[config.mk]
export PLATFORM = ihp-sg13g2
export DESIGN_NAME = strided_buffer_feeder
export DESIGN_NICKNAME = d
export VERILOG_FILES = /design/src/rtl/strided_buffer_feeder.sv
export SDC_FILE = /design/constraint.sdc
export NUM_CORES = 1
export LEC_CHECK = 0
export BUFFER_PORTS_ARGS = -buffer_cell sg13g2_buf_2
export CORE_MARGIN = 22
export CORE_UTILIZATION = 35
export DETAILED_ROUTE_END_ITERATION = 12
export PLACE_DENSITY = 0.64
export SLEW_MARGIN = 30
export SYNTH_ARGS = -nofsm -noshare
export SYNTH_HDL_FRONTEND = slang
export SYNTH_SLANG_ARGS = --single-unit
[constraint.sdc]
create_clock -name clk -period 1.9 [get_ports clk]
set_clock_uncertainty 0.15 [all_clocks]
set_input_delay 0.285 -clock clk [delete_from_list [all_inputs] [get_ports clk]]
set_output_delay 0.285 -clock clk [all_outputs]
set_load 0.005 [all_outputs]
[src/rtl/strided_buffer_feeder.sv]
// Strided DDR burst feeder: issues credit-gated burst read requests at a
// fixed stride and forwards returned beats into a local buffer.
module strided_buffer_feeder #(
   parameter int DATA_WIDTH  = 64,
   parameter int B_ADDR      = 32,
   parameter int UNIT_BURSTS = 32,
   parameter int N_CREDIT    = 8,
   parameter int B_NBURST    = 16
) (
   input  logic                  clk,
   input  logic                  rstn,
   input  logic                  start,
   input  logic [B_ADDR-1:0]     base_addr,
   input  logic [B_NBURST-1:0]   n_bursts,
   output logic                  busy,
   output logic                  done,
   output logic                  err,
   output logic                  req_valid,
   input  logic                  req_ready,
   output logic [B_ADDR-1:0]     req_addr,
   input  logic                  s_valid,
   output logic                  s_ready,
   input  logic [DATA_WIDTH-1:0] s_data,
   input  logic                  s_last,
   output logic                  wr_en,
   output logic [DATA_WIDTH-1:0] wr_di,
   input  logic                  credit_rtn
);

   localparam int BW = (UNIT_BURSTS > 1) ? $clog2(UNIT_BURSTS) : 1;
   localparam int CW = $clog2(N_CREDIT + 1);
   localparam logic [B_ADDR-1:0] STRIDE =
      B_ADDR'(UNIT_BURSTS * DATA_WIDTH / 8);
   localparam logic [BW-1:0] LAST_BEAT = BW'(UNIT_BURSTS - 1);
   localparam logic [CW-1:0] CMAX      = CW'(N_CREDIT);

   typedef enum logic [1:0] {IDLE, RUN, DONE} state_t;

   state_t                r_state;
   state_t                w_next;
   logic [CW-1:0]         r_credits;
   logic [B_NBURST-1:0]   r_nbursts;
   logic [B_NBURST-1:0]   r_issued;
   logic [B_NBURST-1:0]   r_received;
   logic [BW-1:0]         r_beat;
   logic [B_ADDR-1:0]     r_addr;
   logic                  r_err;
   logic                  r_wr_en;
   logic [DATA_WIDTH-1:0] r_wr_di;

   logic w_start_acc;
   logic w_req_hs;
   logic w_beat_acc;
   logic w_beat_last;

   assign w_start_acc = start & (r_state == IDLE);
   assign w_req_hs    = req_valid & req_ready;
   assign w_beat_acc  = s_valid & s_ready;
   assign w_beat_last = (r_beat == LAST_BEAT);

   assign busy      = (r_state != IDLE);
   assign done      = (r_state == DONE);
   assign s_ready   = (r_state == RUN);
   assign req_valid = (r_state == RUN) && (r_credits != '0) &&
                      (r_issued < r_nbursts);
   assign req_addr  = r_addr;
   assign err       = r_err;
   assign wr_en     = r_wr_en;
   assign wr_di     = r_wr_di;

   always_ff @(posedge clk or negedge rstn) begin
      if (!rstn) r_state <= IDLE;
      else       r_state <= w_next;
   end

   // The last beat's write is emitted in the cycle received reaches the
   // target, so leaving RUN here never drops a pending write.
   always_comb begin
      w_next = r_state;
      case (r_state)
         IDLE:    if (start) w_next = RUN;
         RUN:     if (r_received == r_nbursts) w_next = DONE;
         DONE:    w_next = IDLE;
         default: w_next = IDLE;
      endcase
   end

   // Credits track buffer space independently of the job state.
   always_ff @(posedge clk or negedge rstn) begin
      if (!rstn) begin
         r_credits <= CMAX;
      end else if (w_req_hs && !credit_rtn) begin
         r_credits <= r_credits - CW'(1);
      end else if (!w_req_hs && credit_rtn && r_credits != CMAX) begin
         r_credits <= r_credits + CW'(1);
      end
   end

   always_ff @(posedge clk or negedge rstn) begin
      if (!rstn) begin
         r_nbursts  <= '0;
         r_issued   <= '0;
         r_addr     <= '0;
      end else if (w_start_acc) begin
         r_nbursts  <= n_bursts;
         r_issued   <= '0;
         r_addr     <= base_addr;
      end else if (w_req_hs) begin
         r_issued   <= r_issued + B_NBURST'(1);
         r_addr     <= r_addr + STRIDE;
      end
   end

   // Framing is judged against the beat counter; s_last never resyncs it.
   always_ff @(posedge clk or negedge rstn) begin
      if (!rstn) begin
         r_received <= '0;
         r_beat     <= '0;
         r_err      <= 1'b0;
      end else if (w_start_acc) begin
         r_received <= '0;
         r_beat     <= '0;
         r_err      <= 1'b0;
      end else if (w_beat_acc) begin
         if (s_last != w_beat_last) r_err <= 1'b1;
         if (w_beat_last) begin
            r_beat     <= '0;
            r_received <= r_received + B_NBURST'(1);
         end else begin
            r_beat     <= r_beat + BW'(1);
         end
      end
   end

   always_ff @(posedge clk or negedge rstn) begin
      if (!rstn) begin
         r_wr_en <= 1'b0;
         r_wr_di <= '0;
      end else begin
         r_wr_en <= w_beat_acc;
         if (w_beat_acc) r_wr_di <= s_data;
      end
   end

endmodule

==> flow_summary_export.csv, run 1 <==
group,metric,value,unit
outcome,outcome,"finished with violations",
outcome,violated_checks,"max-fanout violations",
power_and_ir_drop,leakage,1460,nW
detailed_routing,drt_first_pass_iters,4,
power_and_ir_drop,p_clk_share,30.3,%
synthesis,netlist-cell-type-count,38,
synthesis,mappedNetlistNets,882,
sta,setup_viol,0,
synthesis,synth_mux_area_share,12.4,%
die,start_util,35.7,%
synthesis,yosys.area_share.simple,20.8,%
sta,drv_slew,0,
synthesis,post_synth_xor_area_fraction,4.09,%
clocking,tritoncts,"built",
detailed_routing,avgRoutedWirePerCell,30.9,µm
power_and_ir_drop,ir_worst_vdd,5.43,mV
placed_design,globalplace.congestion,0.627,
synthesis,ys.warnings.count,1,
sta,hold_violations,0,
clocking,cts_buffers,49,
power_and_ir_drop,power_switching,0.00273,W
setup_path,max_stage_delay,0.22,ns
clocking,clkTransAtPathRegs,0.03,ns
synthesis,synth.avg_cell_area,19.1,µm²
sta,fanout_violations,1,
sta,maximum_achievable_frequency,536,MHz
synthesis,ys_ff_latch,157,
placed_design,place.detailed.instances,1029,
setup_path,cp.buffers_inverters,2,
setup_path,critPathMaxFanout,4,
setup_path,worstSetupPathType,"flop to output pin",
synthesis,area_fraction_in_compound_gates_after_synthesis,5.28,%
setup_path,timing.rr.start,"r_nbursts[10]",
placed_design,dpl.hpwl,26600,µm
layout,drive_above_1_share,27.0,%
synthesis,synth_sequential_area_ratio,52.9,%
sta,totalNegativeSetupSlack,0,ns
clocking,clock_tree.buffer_depth,3,
detailed_routing,drc,0,
flow_run,drv.max_cap_violation_count,0,
synthesis,post_synth_inst_count,763,
sta,grt_setup_unrepaired,"true",
power_and_ir_drop,pwr-share-comb,19.9,%
clocking,clock-root-buffer,"buf_8",
die,floorplan.io_pins,221,
detailed_routing,detailedRoute.firstIterationViolations,363,
setup_path,timing.critical_path.required,1.46,ns
layout,fill_cells,2207,
global_route,global_route.usage.total,7.95,%
setup_path,critPathLaunchType,"flop",
die,die_height,248,µm
layout,flow.area_growth_from_synthesis,39.9,%
setup_path,crit_family,"simple AND/OR/NAND/NOR gates",
placed_design,port-buffer-count,220,
detailed_routing,vias_per_cell,5.98,
clocking,numClockSinks,157,
setup_path,critical-path-slowest-cell,"dfrbpq_1",
detailed_routing,num_vias,7217,
setup_path,critical_path.endpoint_type,"output pin",
global_route,grt_pass1_vias,7647,
clocking,h-tree-depth,5,
layout,antennaDiodeCount,0,
detailed_routing,drt-total-wl,37200,µm
synthesis,synthesis.area,14500,µm²
die,placement_rows,53,
global_route,grt_pass1_wl,56000,µm
sta,timing_worst_slew_pin_value,0.297,ns
die,die_w,248,µm
sta,fin_crit_sh,98.2,%
global_route,gr-total-overflow,0,
power_and_ir_drop,power_switching_share,22.7,%
layout,post-route-util,49.9,%
power_and_ir_drop,p_int,0.00928,W
global_route,grt_start_max_net_pins,17,
layout,final-instance-count-excl-fill,1206,
die,tapCellCount,0,
setup_path,cp-startpoint,"r_nbursts[10]",
detailed_routing,antenna_violating_nets_post_route,0,
setup_path,cp_data_arrival_time,1.43,ns
global_route,initial_antenna_violation_count,0,
min_path,min_path_type,"input port to asynchronous set/reset pin",
layout,design.final.nets,1324,
synthesis,combinational_family_with_the_most_area_after_synthesis,"simple AND/OR/NAND/NOR gates",
die,design.die.area,61400,µm²
sta,layout_min_cycle_time,1.87,ns
die,floorplan.core_area,40800,µm²
clocking,worstSkewPairLatency,0.37,ns
power_and_ir_drop,power.density,590,nW/µm²
power_and_ir_drop,pwr-share-seq,49.9,%
setup_path,timing.critical_path.cells,"nand2b_2 -> o21ai_1 -> and2_1 -> nor4_2 -> a21oi_2 -> buf_8 -> nor2_2 -> buf_2",
sta,timing.max_slew.rel_slack,88.1,%
-- cell usage after synthesis, drive strengths merged --
cell type  number  area share (%)
a21o            2            0.17
a21oi          15             1.0
a221oi          8            0.80
a22oi           9            0.67
and2           34             2.1
and3            9            0.79
and4           10             1.0
buf            54             3.9
dfrbpq        157              53
inv            18            0.67
mux2           99              12
nand2          44             2.2
nand2b         10            0.62
nand3          56             3.5
nand3b          3            0.26
nand4          31             2.3
nor2           54             2.7
nor2b          14            0.90
nor3           25             1.7
nor4           14             1.3
o21ai          42             2.6
or2             1           0.062
or3             1           0.087
or4            12             1.2
xnor2           8            0.80
xor2           33             3.3
-- cells by family (layout without fill, tap and decap cells) --
kind of cell / after synthesis / count (layout)
XOR/XNOR: 41 / 41
AO/OA/AOI/OAI: 76 / 76
multiplexers: 99 / 99
buffers and inverters: 72 / 515
flip-flops: 157 / 157
AND/OR/NAND/NOR: 318 / 318
-- worst register-to-register path, delay by kind of cell (launching register included) --
family                 cells  stage delay, ns
buffers and inverters      3            0.42
and+or+nand+nor            5            0.69
AOI/OAI and AO/OA          2            0.20
DFF                        1            0.22
-- routing by layer --
metal / vias to the layer above / track usage [%] / wire (µm)
Metal1: 3724 / - / -
Metal3: 99 / 13.3 / 17500
Metal5: - / 0 / 21
Metal4: 3 / 0.0714 / 498
Metal2: 3391 / 19.1 / 19200
-- path summary, 6_finish.rpt --
kind	end	slack [ns]	cells past startpoint
worst max register to register	req_addr[9]	0.10	10
worst min register to register	err	0.13	2
max in group asynchronous	wr_di[41]	1.06	4
min in group clk	err	0.03	4
worst min-delay path	req_addr[23]	0.03	1
worst max-delay path	req_valid	0.03	8
-- state kept, by name, indices dropped and copies added (netlist names) --
signal      flops
r_credits       4
r_issued       16
r_received     16
wr_en           1
wr_di          64
r_state         2
r_nbursts      16
err             1
req_addr       32
r_beat          5
-- what timing repair did --
| item | CTS | global route |
|---|---|---|
| pin swaps | 4 | 6 |
| gates resized for setup | 12 | 9 |
| hold endpoints to repair | 112 | 0 |
| setup endpoints to repair | 1 | 14 |
| setup buffers | 6 | 7 |
| hold buffers | 112 | 0 |
-- placed cells by master, fill, tap and decap left out, types with 10 or more instances in the layout --
cell type and n:
o21ai_1 42, buf_1 87, mux2_1 99, nor4_1 10, nor2_1 52, dfrbpq_1 148, nand4_1 31, nand2_1 43
buf_2 238, dlygate4sd3_1 112, nor2b_1 12, inv_1 19, a21oi_1 12, and2_1 33, xor2_1 33, nand3_1 56
or4_1 11, nor3_1 22, buf_16 16, buf_8 39
-- layout make-up --
class	count	area [µm²]	area share [%]
sequential	157	7710	37.9
multi-input combinational	534	6220	30.6
timing repair buffer	445	4790	23.6
inverter	18	102	0.500
clock buffer	49	1500	7.40
clock inverter	3	16.3	0.0803
-- power by group through the flow --
stage / sequential, W / combinational [W] / clock (W)
floorplan: 0.00583 / 0.00143 / 0
global placement: 0.00600 / 0.00211 / 0
detailed placement: 0.00601 / 0.00213 / 0
CTS: 0.00599 / 0.00233 / 0.00366
global route: 0.00608 / 0.00262 / 0.00382
finish: 0.00599 / 0.00238 / 0.00363
-- stage by stage --
step	instance area [µm²]	hold slack [ns]	power, W	worst slack, ns
global placement	16800	0.127	0.00811	0.189
global route	20300	0.00963	0.0125	-0.0925
CTS	20300	0.00231	0.0120	-0.0147
floorplan	14500	0.119	0.00726	0.360
detailed placement	16800	0.131	0.00814	0.117
finish	20300	0.0255	0.0120	0.0337
Note: power is estimated with default switching activity, not from simulation.
==> run 2: changes to the inputs <==
- CTS_BUF_LIST: not set -> sg13g2_buf_4 sg13g2_buf_8
- PLACE_DENSITY: 0.64 -> not set
==> run 2 against run 1 <==
Effect of this change:
- the run still ends with max-fanout violations unresolved
- power decreased by 6.8%
- die area stayed put
- final area fell by 7.0%
- sequential cell count is the same
- hold slack better by 0.0038 ns
- first-iteration DRC count fell by 16%
- register-to-register slack improved by 0.03 ns
- clock power shrank 20%
- setup slack improved by 0.056 ns
- critical path depth did not move
- clock-buffer cell count stayed put
- highest routed layer unchanged
==> flow_summary_export.csv, run 2 (same netlist as run 1, synthesis figures left out) <==
group,metric,value,unit
sta,timing_worst_slew_pin_value,0.300,ns
sta,timing.max_slew.rel_slack,88.0,%
sta,fin_crit_sh,95.3,%
die,tapCellCount,0,
sta,drv_slew,0,
sta,grt_setup_unrepaired,"true",
setup_path,cell_seen_most_often_among_critical_path_stages,"a221oi_1",
global_route,grt_pass1_vias,7117,
setup_path,cp_data_arrival_time,1.38,ns
detailed_routing,antenna_violating_nets_post_route,0,
setup_path,cp.buffers_inverters,2,
layout,multi_input_area,6230,µm²
outcome,outcome,"finished with violations",
setup_path,timing.critical_path.required,1.46,ns
power_and_ir_drop,power_switching,0.00260,W
setup_path,critical_path_depth,8,
setup_path,worstSetupPathType,"flop to output pin",
layout,drive_above_1_share,28.6,%
detailed_routing,drt-total-wl,35600,µm
setup_path,critPathLaunchType,"flop",
die,design.die.area,61400,µm²
min_path,hold_path_end,"wr_di[36]",
placed_design,globalplace.congestion,0.631,
global_route,grt_pass1_wl,51200,µm
power_and_ir_drop,p_clk_share,26.0,%
detailed_routing,avgRoutedWirePerCell,31.3,µm
power_and_ir_drop,p_int,0.00859,W
sta,layout_min_cycle_time,1.81,ns
layout,final_common_cell,"buf_2",
die,die_height,248,µm
power_and_ir_drop,power.density,591,nW/µm²
min_path,hold_depth,2,
setup_path,ff2ff_setup_slack,0.13,ns
power_and_ir_drop,pwr-share-comb,20.5,%
layout,antennaDiodeCount,0,
detailed_routing,vias_per_cell,6.10,
global_route,gr-total-overflow,0,
setup_path,max_stage_delay,0.20,ns
detailed_routing,num_vias,6934,
global_route,initial_antenna_violation_count,0,
detailed_routing,drc,0,
setup_path,critical-path-slowest-cell,"or4_1",
sta,totalNegativeSetupSlack,0,ns
setup_path,timing.rr.start,"r_credits[1]",
setup_path,critical_path.endpoint_type,"output pin",
placed_design,port-buffer-count,220,
clocking,numClockSinks,157,
global_route,grt_start_max_net_pins,17,
power_and_ir_drop,leakage,1500,nW
setup_path,worst_r2r_path_depth,8,
sta,fanout_violations,1,
flow_run,drv.max_cap_violation_count,0,
clocking,clock_tree.buffer_depth,3,
die,die_w,248,µm
clocking,cts_buffers,49,
die,placement_rows,53,
clocking,h-tree-depth,5,
sta,maximum_achievable_frequency,552,MHz
clocking,worstSkewPairLatency,0.31,ns
layout,design.final.nets,1254,
setup_path,critPathMaxFanout,8,
layout,flow.area_growth_from_synthesis,30.1,%
setup_path,crit_family,"compound AO/OA/AOI/OAI gates",
placed_design,dpl.hpwl,27100,µm
setup_path,timing.rr.end,"r_issued[13]",
min_path,min_path_type,"input port to flop",
clocking,clock-root-buffer,"buf_8",
clocking,tritoncts,"built",
power_and_ir_drop,power_switching_share,23.2,%
clocking,clkTransAtPathRegs,0.03,ns
detailed_routing,detailedRoute.firstIterationViolations,306,
power_and_ir_drop,ir_worst_vdd,17.1,mV
layout,fill_cells,2360,
layout,largest_register_ffs,64,
die,start_util,35.7,%
layout,most_frequent_cells_in_the_layout,"buf_2, dfrbpq_1, mux2_1",
die,floorplan.io_pins,221,
global_route,global_route.usage.total,7.26,%
sta,finalHoldWorstSlack,0.0293,ns
layout,register_area,7710,µm²
sta,setup_viol,0,
outcome,violated_checks,"max-fanout violations",
detailed_routing,drt_first_pass_iters,4,
power_and_ir_drop,pwr-share-seq,53.5,%
sta,hold_violations,0,
min_path,worst_hold_startpoint,"s_data[36]",
setup_path,timing.critical_path.cells,"nor2b_2 -> a221oi_1 -> a221oi_1 -> or4_1 -> a21oi_2 -> buf_8 -> nor2_2 -> buf_2",
die,floorplan.core_area,40800,µm²
-- run 2: changes by cell type in the layout (fill, tap and decap cells not counted), moves of 4 or more --
cell,change
dlygate4sd3_1,-59
buf_16,-16
buf_8,+14
buf_1,-4
buf_2,-4
dfrbpq_1,-4
dfrbpq_2,+4
-- run 2: worst max path at each step --
stage | startpoint | slack, ns | end
detailed placement | r_credits[1] | 0.07 | r_issued[12]
floorplan | s_valid | 0.36 | r_received[11]
CTS | r_issued[3] | 0.006 | req_valid
global route | r_issued[13] | -0.07 | req_valid
global placement | r_credits[1] | 0.16 | r_issued[12]
finish | r_nbursts[0] | 0.09 | req_valid
-- run 2: metal layers --
metal	GRT usage, %	up-vias	wire length (µm)
Metal1	-	3582	-
Metal2	16.8	3280	18300
Metal3	12.6	70	16900
Metal4	0	2	360
Metal5	0	-	24
-- run 2: final cells by class --
type                       instances  share of cell area, %
sequential                       157                   40.8
multi-input combinational        534                   32.9
timing repair buffer             375                   19.6
clock buffer                      49                   6.11
inverter                          18                  0.537
clock inverter                     3                 0.0863
-- run 2: repair_timing --
action                     CTS  global route
setup buffers                2             4
hold endpoints to repair     6            47
gates cloned                 0             0
resized for setup            5            20
setup endpoints to repair    1             9
hold buffers                 6            47
pin swaps                    1            10
-- run 2: metrics by stage --
step                      area [µm²]  util (%)  std cells  power (W)  setup WS [ns]
after floorplan                14500         -        763    0.00726          0.360
after global placement         16800      41.1       1025    0.00810          0.158
after detailed placement       16800      41.1       1025    0.00816         0.0699
after CTS                      18100      44.3       1085     0.0111        0.00559
after global routing           18900      46.4       1136     0.0117        -0.0690
final                          18900      46.4       1136     0.0112         0.0894
-- run 2: power groups by stage --
stage / clock [W] / combinational [W] / sequential, W
after global placement: 0 / 0.00214 / 0.00596
final: 0.00291 / 0.00229 / 0.00598
after detailed placement: 0 / 0.00217 / 0.00599
after CTS: 0.00295 / 0.00220 / 0.00597
after floorplan: 0 / 0.00143 / 0.00583
after global routing: 0.00310 / 0.00251 / 0.00606
==> run 3: changes to the inputs <==
- ABC_AREA: not set -> 1
- CELL_PAD_IN_SITES_DETAIL_PLACEMENT: not set -> 1
- CELL_PAD_IN_SITES_GLOBAL_PLACEMENT: not set -> 2
- PLACE_DENSITY_LB_ADDON: not set -> 0.1
- SETUP_SLACK_MARGIN: not set -> 0.2
==> run 3 against run 2 <==
Effect of this change:
- the run ends with max-fanout violations, negative setup slack unresolved
- register-to-register slack worse by 0.15 ns
- clock power about the same
- power down 13%
- combinational power down 27%
- sequential cell count unchanged
- setup slack worse by 0.11 ns
- fmax down 5.7%
- synthesized cell count down 4.1%
- highest routed layer is now Metal4
==> flow_summary_export.csv, run 3 <==
group,metric,value,unit
setup_path,worst_r2r_path_depth,15,
power_and_ir_drop,leakage,1200,nW
synthesis,synthDominantAreaCellType,"dfrbpq_1",
synthesis,synth.avg_cell_area,18.2,µm²
die,die_height,239,µm
synthesis,yosys-top-cells-area,"dfrbpq_1, mux2_1, nor2_1, nand2_1, inv_1",
die,design.die.area,57300,µm²
flow_run,drv.max_cap_violation_count,0,
layout,largest_register_ffs,64,
detailed_routing,routed-wl-metal4,522,µm
detailed_routing,drt-total-wl,36400,µm
sta,maximum_achievable_frequency,521,MHz
die,floorplan.core_area,37600,µm²
power_and_ir_drop,pwr-share-comb,17.1,%
setup_path,timing.rr.start,"req_addr[8]",
power_and_ir_drop,pwr-share-seq,52.9,%
detailed_routing,num_vias,6801,
sta,layout_min_cycle_time,1.92,ns
setup_path,cp_data_arrival_time,1.96,ns
power_and_ir_drop,power_switching,0.00205,W
layout,most_frequent_cells_in_the_layout,"buf_2, dfrbpq_1, buf_1",
synthesis,ys.warnings.count,1,
global_route,global_route.usage.total,7.99,%
die,floorplan.io_pins,221,
setup_path,critPathMaxFanout,3,
power_and_ir_drop,power_switching_share,21.0,%
sta,fanout_violations,1,
clocking,tritoncts,"built",
clocking,cts_buffers,49,
sta,drv_slew,0,
global_route,initial_antenna_violation_count,0,
synthesis,netlist-cell-type-count,30,
die,tapCellCount,0,
detailed_routing,drt_first_pass_iters,4,
clocking,worstSkewPairLatency,0.31,ns
sta,setup_viol,1,
global_route,grt_pass1_wl,52900,µm
power_and_ir_drop,p_clk_share,30.0,%
detailed_routing,antenna_violating_nets_post_route,0,
synthesis,synthMostInstantiatedCell,"dfrbpq_1",
detailed_routing,drc,0,
sta,grt_setup_unrepaired,"true",
layout,final_common_cell,"buf_2",
synthesis,synth_top_cells_by_count,"dfrbpq_1, inv_1, nor2_1, mux2_1, nand2_1",
global_route,grt_pass1_vias,7333,
detailed_routing,wl_metal2,19100,µm
synthesis,post_synth_inst_count,732,
detailed_routing,avgRoutedWirePerCell,30.7,µm
detailed_routing,vias_per_cell,5.74,
die,placement_rows,51,
min_path,worst_hold_startpoint,"n_bursts[2]",
setup_path,ff2ff_setup_slack,-0.02,ns
setup_path,timing.rr.end,"req_addr[28]",
clocking,clock-root-buffer,"buf_8",
synthesis,synth_largest_type_area_fraction,57.6,%
synthesis,synthesis.area,13400,µm²
sta,fin_crit_sh,101,%
setup_path,critical_path.endpoint_type,"flop",
setup_path,worstSetupPathType,"flop to flop",
layout,antennaDiodeCount,0,
setup_path,timing.critical_path.required,1.94,ns
layout,design.final.nets,1302,
die,die_w,239,µm
clocking,clkTransAtPathRegs,0.03,ns
placed_design,globalplace.congestion,0.606,
outcome,violated_checks,"max-fanout violations, negative setup slack",
clocking,h-tree-depth,5,
detailed_routing,metal3_length,16700,µm
detailed_routing,detailedRoute.firstIterationViolations,281,
synthesis,mappedNetlistNets,851,
global_route,grt_start_max_net_pins,17,
sta,timing_worst_slew_pin_value,0.264,ns
power_and_ir_drop,ir_worst_vdd,7.20,mV
layout,fill_cells,2506,
placed_design,dpl.hpwl,27600,µm
sta,hold_violations,0,
outcome,outcome,"finished with violations",
min_path,hold_depth,3,
min_path,min_path_type,"input port to flop",
power_and_ir_drop,post-layout-total-power,0.00978,W
sta,final.setup.worst_slack,-0.0204,ns
synthesis,dominantRegCellSynth,"dfrbpq_1",
setup_path,critPathLaunchType,"flop",
sta,timing.max_slew.rel_slack,89.5,%
min_path,hold_path_end,"r_nbursts[2]",
clocking,numClockSinks,157,
power_and_ir_drop,p_int,0.00773,W
die,start_util,35.6,%
synthesis,synth_sequential_area_ratio,57.6,%
layout,flow.area_growth_from_synthesis,41.6,%
global_route,gr-total-overflow,0,
layout,drive_above_1_share,36.6,%
power_and_ir_drop,power.density,517,nW/µm²
clocking,clock_tree.buffer_depth,3,
synthesis,ys_ff_latch,157,
placed_design,port-buffer-count,220,
layout,post-route-util,50.3,%
## run 3: how the worst max path moves through the flow
| stage | startpoint | end |
|---|---|---|
| after floorplan | req_addr[8] | req_addr[28] |
| after global placement | req_addr[10] | req_addr[28] |
| after detailed placement | req_addr[10] | req_addr[30] |
| after CTS | req_addr[8] | req_addr[28] |
| after global routing | req_addr[8] | req_addr[28] |
| final | req_addr[8] | req_addr[28] |
## run 3: layer usage
metal / track usage, % / share of wire (%) / up-vias
Metal3: 13.5 / 46 / 73
Metal2: 19.0 / 53 / 3230
Metal5: 0 / 0 / -
Metal1: - / - / 3498
Metal4: 0 / 1.4 / 0
## run 3: layout make-up
cell class	instances	area (µm²)	area share [%]
Sequential cell	157	7710	40.8
Multi-Input combinational cell	465	5360	28.4
Timing Repair Buffer	428	4180	22.1
Clock buffer	49	1160	6.11
Inverter	82	477	2.52
Clock inverter	4	21.8	0.115
## run 3: critical path: stages (launching register included)
cell	delay, ns
dfrbpq_2	0.18
nand2_2	0.06
nor3_2	0.10
nand4_1	0.17
nor3_2	0.14
nand4_1	0.11
buf_2	0.12
nor3_2	0.10
nand3_1	0.17
nor2_2	0.10
nand2_2	0.07
nor2b_2	0.08
xnor2_1	0.12
nand2_2	0.07
nand2b_2	0.04
nand2_2	0.04
## run 3: cells by family (layout without fill, tap and decap cells)
family	after synthesis	count (layout)	synth area share [%]
xor+xnor	24	24	2.61
simple gates	258	258	16.2
buf+inv	110	563	5.18
compound gates	106	106	7.94
flops	157	157	57.6
mux	77	77	10.5
## run 3: power by group through the flow
| stage | combinational, W | sequential, W | clock, W |
|---|---|---|---|
| after global routing | 0.00183 | 0.00521 | 0.00314 |
| after CTS | 0.00138 | 0.00516 | 0.00298 |
| after floorplan | 0.000656 | 0.00515 | 0 |
| after global placement | 0.00120 | 0.00517 | 0 |
| after detailed placement | 0.00123 | 0.00519 | 0 |
| final | 0.00167 | 0.00517 | 0.00294 |
## run 3: repair_timing
item	CTS	global route
endpoints found under the setup margin	46	55
gates resized for setup	56	108
pin swaps	11	39
setup buffers	36	37
hold endpoints to repair	11	16
hold buffers	11	16
## run 3: stage by stage
stage          area, µm²  worst slack, ns  setup TNS [ns]  hold slack, ns  instances
3_5_place_dp       15900         -0.00859         -0.0149           0.134       1032
6_report           18900          -0.0204         -0.0204          0.0212       1185
2_1_floorplan      13400          -0.0876          -0.247           0.113        732
5_1_grt            18900           -0.146          -0.925        -0.00388       1185
4_1_cts            17800           0.0480               0        0.000937       1132
3_3_place_gp       15900           0.0616               0           0.125       1032
